===== src/rtl/ks_loop_filter_if.sv =====
// Sample-stream and control bundle between the Karplus-Strong delay line and its loop filter.
// Slave side is the filter; master side drives samples and note events.
interface ks_loop_filter_if #(
  parameter int DATA_W = 32
);
  logic signed [DATA_W-1:0] q_in;
  logic                     q_valid;
  logic        [15:0]       decay;
  logic                     trig;
  logic                     note_off;
  logic signed [DATA_W-1:0] dfilter;
  logic                     dfilter_valid;
  logic        [1:0]        state;

  modport master (
    output q_in, q_valid, decay, trig, note_off,
    input  dfilter, dfilter_valid, state
  );

  modport slave (
    input  q_in, q_valid, decay, trig, note_off,
    output dfilter, dfilter_valid, state
  );
endinterface


===== src/rtl/ks_loop_filter.sv =====
// Karplus-Strong feedback filter: two-tap average, Q0.16 decay gain and a Q1.16 note fade
// driven by a play/release FSM, in a fixed three-stage pipeline.
module ks_loop_filter #(
  parameter int DATA_W    = 32,
  parameter int FADE_STEP = 64
) (
  input  logic            clk,
  input  logic            reset_n,
  ks_loop_filter_if.slave bus
);
  localparam int          PW        = DATA_W + 18;
  localparam logic [16:0] FADE_FULL = 17'h10000;
  localparam logic [16:0] STEP      = 17'(FADE_STEP);

  typedef enum logic [1:0] {
    S_IDLE = 2'd0,
    S_PLAY = 2'd1,
    S_REL  = 2'd2
  } state_t;

  // Signed product of two extended operands, floored by 2^16 and cut back to sample width.
  function automatic logic signed [DATA_W-1:0] scale_q16(
    input logic signed [PW-1:0] a,
    input logic signed [PW-1:0] b
  );
    logic signed [PW-1:0] p;
    p = a * b;
    p = p >>> 16;
    return p[DATA_W-1:0];
  endfunction

  state_t                   r_state, w_state_nxt;
  logic        [16:0]       r_fade, w_fade_nxt;
  logic signed [DATA_W-1:0] r_prev, w_prev_nxt;

  always_comb begin
    w_state_nxt = r_state;
    w_fade_nxt  = r_fade;
    w_prev_nxt  = r_prev;
    if (bus.q_valid) w_prev_nxt = bus.q_in;
    case (r_state)
      S_PLAY: if (bus.note_off) w_state_nxt = S_REL;
      S_REL: begin
        if (bus.q_valid) begin
          w_fade_nxt = (r_fade > STEP) ? (r_fade - STEP) : 17'd0;
          if (w_fade_nxt == 17'd0) w_state_nxt = S_IDLE;
        end
      end
      default: ;
    endcase
    // A new note overrides release/idle and restarts the average from silence.
    if (bus.trig) begin
      w_state_nxt = S_PLAY;
      w_fade_nxt  = FADE_FULL;
      if (!bus.q_valid) w_prev_nxt = '0;
    end
  end

  always_ff @(posedge clk or negedge reset_n) begin
    if (!reset_n) begin
      r_state <= S_IDLE;
      r_fade  <= '0;
      r_prev  <= '0;
    end else begin
      r_state <= w_state_nxt;
      r_fade  <= w_fade_nxt;
      r_prev  <= w_prev_nxt;
    end
  end

  // ---- stage 0: pair sum, gain/fade capture ----
  logic signed [DATA_W-1:0] w_prev_eff;
  logic signed [DATA_W:0]   w_sum;
  logic        [16:0]       w_fade_cap;
  logic signed [DATA_W:0]   r_sum_p0;
  logic        [15:0]       r_decay_p0;
  logic        [16:0]       r_fade_p0;
  logic                     r_vld_p0;

  assign w_prev_eff = bus.trig ? '0 : r_prev;
  assign w_sum      = $signed({bus.q_in[DATA_W-1], bus.q_in})
                    + $signed({w_prev_eff[DATA_W-1], w_prev_eff});
  assign w_fade_cap = bus.trig ? FADE_FULL : r_fade;

  always_ff @(posedge clk or negedge reset_n) begin
    if (!reset_n) begin
      r_vld_p0   <= 1'b0;
      r_sum_p0   <= '0;
      r_decay_p0 <= '0;
      r_fade_p0  <= '0;
    end else begin
      r_vld_p0 <= bus.q_valid;
      if (bus.q_valid) begin
        r_sum_p0   <= w_sum;
        r_decay_p0 <= bus.decay;
        r_fade_p0  <= w_fade_cap;
      end
    end
  end

  // ---- stage 1: floored average, decay gain ----
  logic signed [DATA_W-1:0] w_avg_p1;
  logic signed [PW-1:0]     w_avg_ext, w_decay_ext;
  logic signed [DATA_W-1:0] r_g_p1;
  logic        [16:0]       r_fade_p1;
  logic                     r_vld_p1;

  assign w_avg_p1    = r_sum_p0[DATA_W:1];
  assign w_avg_ext   = {{(PW-DATA_W){w_avg_p1[DATA_W-1]}}, w_avg_p1};
  assign w_decay_ext = {{(PW-16){1'b0}}, r_decay_p0};

  always_ff @(posedge clk or negedge reset_n) begin
    if (!reset_n) begin
      r_vld_p1  <= 1'b0;
      r_g_p1    <= '0;
      r_fade_p1 <= '0;
    end else begin
      r_vld_p1 <= r_vld_p0;
      if (r_vld_p0) begin
        r_g_p1    <= scale_q16(w_avg_ext, w_decay_ext);
        r_fade_p1 <= r_fade_p0;
      end
    end
  end

  // ---- stage 2: fade level, output register ----
  logic signed [PW-1:0]     w_g_ext, w_fade_ext;
  logic signed [DATA_W-1:0] r_dfilter_p2;
  logic                     r_vld_p2;

  assign w_g_ext    = {{(PW-DATA_W){r_g_p1[DATA_W-1]}}, r_g_p1};
  assign w_fade_ext = {{(PW-17){1'b0}}, r_fade_p1};

  always_ff @(posedge clk or negedge reset_n) begin
    if (!reset_n) begin
      r_vld_p2     <= 1'b0;
      r_dfilter_p2 <= '0;
    end else begin
      r_vld_p2 <= r_vld_p1;
      if (r_vld_p1) r_dfilter_p2 <= scale_q16(w_g_ext, w_fade_ext);
    end
  end

  assign bus.dfilter       = r_dfilter_p2;
  assign bus.dfilter_valid = r_vld_p2;
  assign bus.state         = r_state;
endmodule


===== src/flat_wrapper.sv =====
// flat-port wrapper written by rule: the top's interface ports become plain ports
module ks_loop_filter_flat 
#(
  parameter int DATA_W    = 32,
  parameter int FADE_STEP = 64
)
  (clk, reset_n, bus_q_in, bus_q_valid, bus_decay, bus_trig, bus_note_off, bus_dfilter, bus_dfilter_valid, bus_state);
  ks_loop_filter_if #(.DATA_W(DATA_W)) bus_i ();
  input  logic clk;
  input  logic reset_n;
  input wire logic [$bits(bus_i.q_in)-1:0] bus_q_in;
  input wire logic [$bits(bus_i.q_valid)-1:0] bus_q_valid;
  input wire logic [$bits(bus_i.decay)-1:0] bus_decay;
  input wire logic [$bits(bus_i.trig)-1:0] bus_trig;
  input wire logic [$bits(bus_i.note_off)-1:0] bus_note_off;
  output wire logic [$bits(bus_i.dfilter)-1:0] bus_dfilter;
  output wire logic [$bits(bus_i.dfilter_valid)-1:0] bus_dfilter_valid;
  output wire logic [$bits(bus_i.state)-1:0] bus_state;
  assign bus_i.q_in = bus_q_in;
  assign bus_i.q_valid = bus_q_valid;
  assign bus_i.decay = bus_decay;
  assign bus_i.trig = bus_trig;
  assign bus_i.note_off = bus_note_off;
  assign bus_dfilter = bus_i.dfilter;
  assign bus_dfilter_valid = bus_i.dfilter_valid;
  assign bus_state = bus_i.state;
  ks_loop_filter #(.DATA_W(DATA_W), .FADE_STEP(FADE_STEP)) u_core (.clk(clk), .reset_n(reset_n), .bus(bus_i));
endmodule

===== config.mk =====
export PLATFORM = ihp-sg13g2
export DESIGN_NAME = ks_loop_filter_flat
export DESIGN_NICKNAME = d
export VERILOG_FILES = /design/src/rtl/ks_loop_filter_if.sv /design/src/rtl/ks_loop_filter.sv /design/src/flat_wrapper.sv
export SDC_FILE = /design/constraint.sdc
export NUM_CORES = 2
export LEC_CHECK = 0
export ABC_AREA = 1
export ABC_CLOCK_PERIOD_IN_PS = 4700
export BUFFER_PORTS_ARGS = -buffer_cell sg13g2_buf_2
export CORE_MARGIN = 24
export CORE_UTILIZATION = 25
export CTS_BUF_LIST = sg13g2_buf_16
export CTS_CLUSTER_DIAMETER = 50
export CTS_CLUSTER_SIZE = 8
export DETAILED_ROUTE_END_ITERATION = 10
export PLACE_DENSITY = 0.48
export SYNTH_ARGS = -nofsm -noshare
export SYNTH_HDL_FRONTEND = slang
export SYNTH_SLANG_ARGS = --single-unit

===== constraint.sdc =====
create_clock -name clk -period 4.7 [get_ports clk]
set_clock_uncertainty 0.1 [all_clocks]
set_input_delay 0.235 -clock clk [delete_from_list [all_inputs] [get_ports clk]]
set_output_delay 0.235 -clock clk [all_outputs]
set_load 0.01 [all_outputs]

==> results.cfg <==
[outcome]
outcome = finished with violations
violations = max-fanout violations

[yosys]
synth_seq_area_share = 0.107
mappedNetlistNets = 8503
postSynthCellCount = 8450
netlist_area_sq_um = 91800
ys_seq_elements = 200
syn-mean-instance-area_sq_um = 10.9
synth.yosys.warnings = 1
netlist_cell_types = 36

[routing]
via_per_instance_ratio = 5.55
route.vias.total = 48400
drt_drc_violations_left = 0
wl_metal4_microns = 4150
routed_wire_length_per_instance_microns = 22.0
finalWirelength_microns = 191000
dr.pass1.iters = 5
antenna_violating_nets_post_route = 0
drt_iter0_drc = 1735
wl_metal2_microns = 93800
maxUsedRoutingLayer = Metal5
wl_metal3_microns = 93400

[placed_design]
io_buffer_count = 87
dp_cells = 8559
dp.final_hpwl_microns = 166000
gp_routability_congestion = 0.466

[sta]
min_period_over_period = 0.913
report.final.hold_viol_count = 0
rsz0062_at_grt = yes
timing_max_transition_violations_final = 0
fmax_ghz = 0.233
period_needed_ns = 4.29
setup_viol = 0
timing_worst_slew_pin_value_ns = 0.476
hold_ws_ns = 0.177
slew_headroom = 0.810
pins_over_their_fanout_limit = 1

[floorplan]
floorplan.die_area_sq_um = 428000
dieHeight_microns = 654
design.portCount = 88
die_w_microns = 654
initial_utilization = 0.252
floorplan.core_area_sq_um = 364000
floorplan.rows = 159
tapCellCount = 0

[critical_path]
path_max_fanout = 8
worst_setup_path_end_kind = flip-flop
regToRegStartpoint = u_core.r_fade_p1[8]
critPathSlowestCell = sg13g2_dfrbpq_1
cp.buffers_inverters = 4
worst_path_most_repeated_cell = sg13g2_nand2_2
timing_worst_setup_path_type = flip-flop to flip-flop
cpLargestDelayFamily = simple AND/OR/NAND/NOR gates
data_arrival_critical_path_ns = 4.39
critPathLaunchType = flip-flop
cpPeakStageDelay_ns = 0.31
worst_setup_path_startpoint = u_core.r_fade_p1[8]
cp_data_required_time_ns = 4.80

[job]
cap_viol_max_count = 0

[clock_tree]
clock_sinks = 200
cts_tree = built
clock_path_buffers = 3
insertion_delay_ns = 0.36
clkTransAtPathRegs_ns = 0.03
tritoncts.num_buffers = 49
cts-htree-levels = 5
cts_root_buffer = sg13g2_buf_16

[global_route]
grt.overflow.total = 0
grt_pass1_vias = 49300
grt_first_pass_wirelength_microns = 301000
grt_start_max_net_pins = 17
grt_antenna_before_repair = 0
groute.usage.overall = 0.0568

[final_layout]
area_growth_pct = 1.77
final_cells = 8718
drive_gt1_frac = 0.0669
antenna_cell_count = 0
nNetsFinal = 8765

[min_path]
min-delay-start = u_core.r_fade_p0[11]
hold_path.class = flip-flop to flip-flop
==> final cells by class <==
| type | instances | area [sq um] |
|---|---|---|
| Clock inverter | 8 | 43.5 |
| Timing Repair Buffer | 617 | 5550 |
| Inverter | 888 | 4870 |
| Clock buffer | 49 | 2220 |
| Sequential cell | 200 | 9850 |
| Multi-Input combinational cell | 6956 | 70900 |
| Fill cell | 26100 | 271000 |
==> cell families (layout without fill, tap and decap cells) <==
logic type	after synthesis	after routing	synth area share
compound gates	1354	1354	0.144
xor+xnor	1918	1918	0.303
simple gates	3676	3676	0.323
flops	200	200	0.107
buf+inv	1294	1562	0.122
mux	8	8	0.00158
==> state kept, by name (all words and copies together), names as in the netlist <==
name                      count
u_core.r_vld_p1               1
u_core.r_fade                17
u_core.r_sum_p0              32
u_core.bus.dfilter           32
u_core.bus.dfilter_valid      1
u_core.r_fade_p1             17
u_core.r_prev                32
u_core.r_decay_p0            16
u_core.bus.state              2
u_core.r_vld_p0               1
u_core.r_g_p1                32
u_core.r_fade_p0             17
==> per-stage QoR <==
step | worst slack (ns) | area (sq um) | TNS (ns) | util
finish | 0.408 | 93400 | 0 | 0.257
global route | -0.0401 | 93400 | -0.0623 | 0.257
CTS | 0.183 | 92700 | 0 | 0.255
detailed placement | 0.300 | 89600 | 0 | 0.246
global placement | 0.342 | 89600 | 0 | 0.246
floorplan | 1.13 | 91800 | 0 | -
==> cells in the mapped netlist (all sizes together) <==
| cell type | number | area, sq um |
|---|---|---|
| nor4 | 3 | 32.7 |
| nand3 | 220 | 2000 |
| a21o | 215 | 2730 |
| and3 | 5 | 63.5 |
| nand2 | 1886 | 14600 |
| buf | 406 | 6300 |
| nand4 | 3 | 32.7 |
| xnor2 | 1013 | 14700 |
| nor2 | 765 | 5610 |
| mux2 | 8 | 145 |
| xor2 | 905 | 13100 |
| nor2b | 219 | 2010 |
| o21ai | 388 | 3520 |
| a221oi | 1 | 14.5 |
| nand3b | 16 | 203 |
| nor3 | 41 | 372 |
| and2 | 222 | 2020 |
| a22oi | 46 | 499 |
| a21oi | 704 | 6460 |
| dfrbpq | 200 | 9800 |
| nand2b | 259 | 2410 |
| inv | 888 | 4870 |
| or2 | 37 | 350 |
==> worst reg2reg max path: cells and delay by family, from the launching register on <==
| kind | cells | stage delay [ns] |
|---|---|---|
| AND/OR/NAND/NOR | 22 | 1.53 |
| XOR/XNOR | 9 | 1.46 |
| buffers and inverters | 4 | 0.52 |
| flip-flops | 1 | 0.31 |
| AO/OA/AOI/OAI | 2 | 0.24 |
==> metal layers <==
layer | up-vias | global-route usage
Metal1 | 26700 | -
Metal2 | 21100 | 0.122
Metal3 | 572 | 0.105
Metal4 | 8 | 0.00150
Metal5 | - | 0
==> repair_timing <==
item / 4_1_cts / 5_1_grt
resized for setup: 0 / 110
setup endpoints to repair: 0 / 18
hold endpoints to repair: 56 / 1
setup buffers: 0 / 48
hold buffers: 53 / 1
==> cells in the final DEF (no fill, tap or decap), types with 11 or more instances in the layout <==
cell type and count:
sg13g2_nand2_1 1641, sg13g2_xnor2_1 1013, sg13g2_xor2_1 905, sg13g2_inv_1 883, sg13g2_nor2_1 745, sg13g2_a21oi_1 689, sg13g2_o21ai_1 388, sg13g2_buf_1 377
sg13g2_nand2b_1 248, sg13g2_nand2_2 245, sg13g2_nand3_1 220, sg13g2_and2_1 220, sg13g2_a21o_1 215, sg13g2_nor2b_1 212, sg13g2_dfrbpq_1 173, sg13g2_buf_2 157
sg13g2_dlygate4sd3_1 54, sg13g2_buf_16 49, sg13g2_a22oi_1 46, sg13g2_nor3_1 41, sg13g2_or2_1 29, sg13g2_dfrbpq_2 27, sg13g2_nor2_2 20, sg13g2_buf_4 19
sg13g2_nand3b_1 16, sg13g2_a21oi_2 15, sg13g2_nand2b_2 11
==> worst paths after layout <==
check,to,slack [ns],cells after the start
setup / recovery,u_core.bus.dfilter[31],0.41,37
hold / removal,u_core.r_fade_p1[11],0.18,2
setup reg to reg,u_core.bus.dfilter[31],0.41,37
hold reg to reg,u_core.r_fade_p1[11],0.18,2
max in group asynchronous,u_core.r_decay_p0[0],3.33,5
min in group asynchronous,u_core.r_sum_p0[32],0.35,2
Power is left out: the tool's default activity adds up to more than one toggle a clock period on the data nets, which glitch-free logic cannot reach.
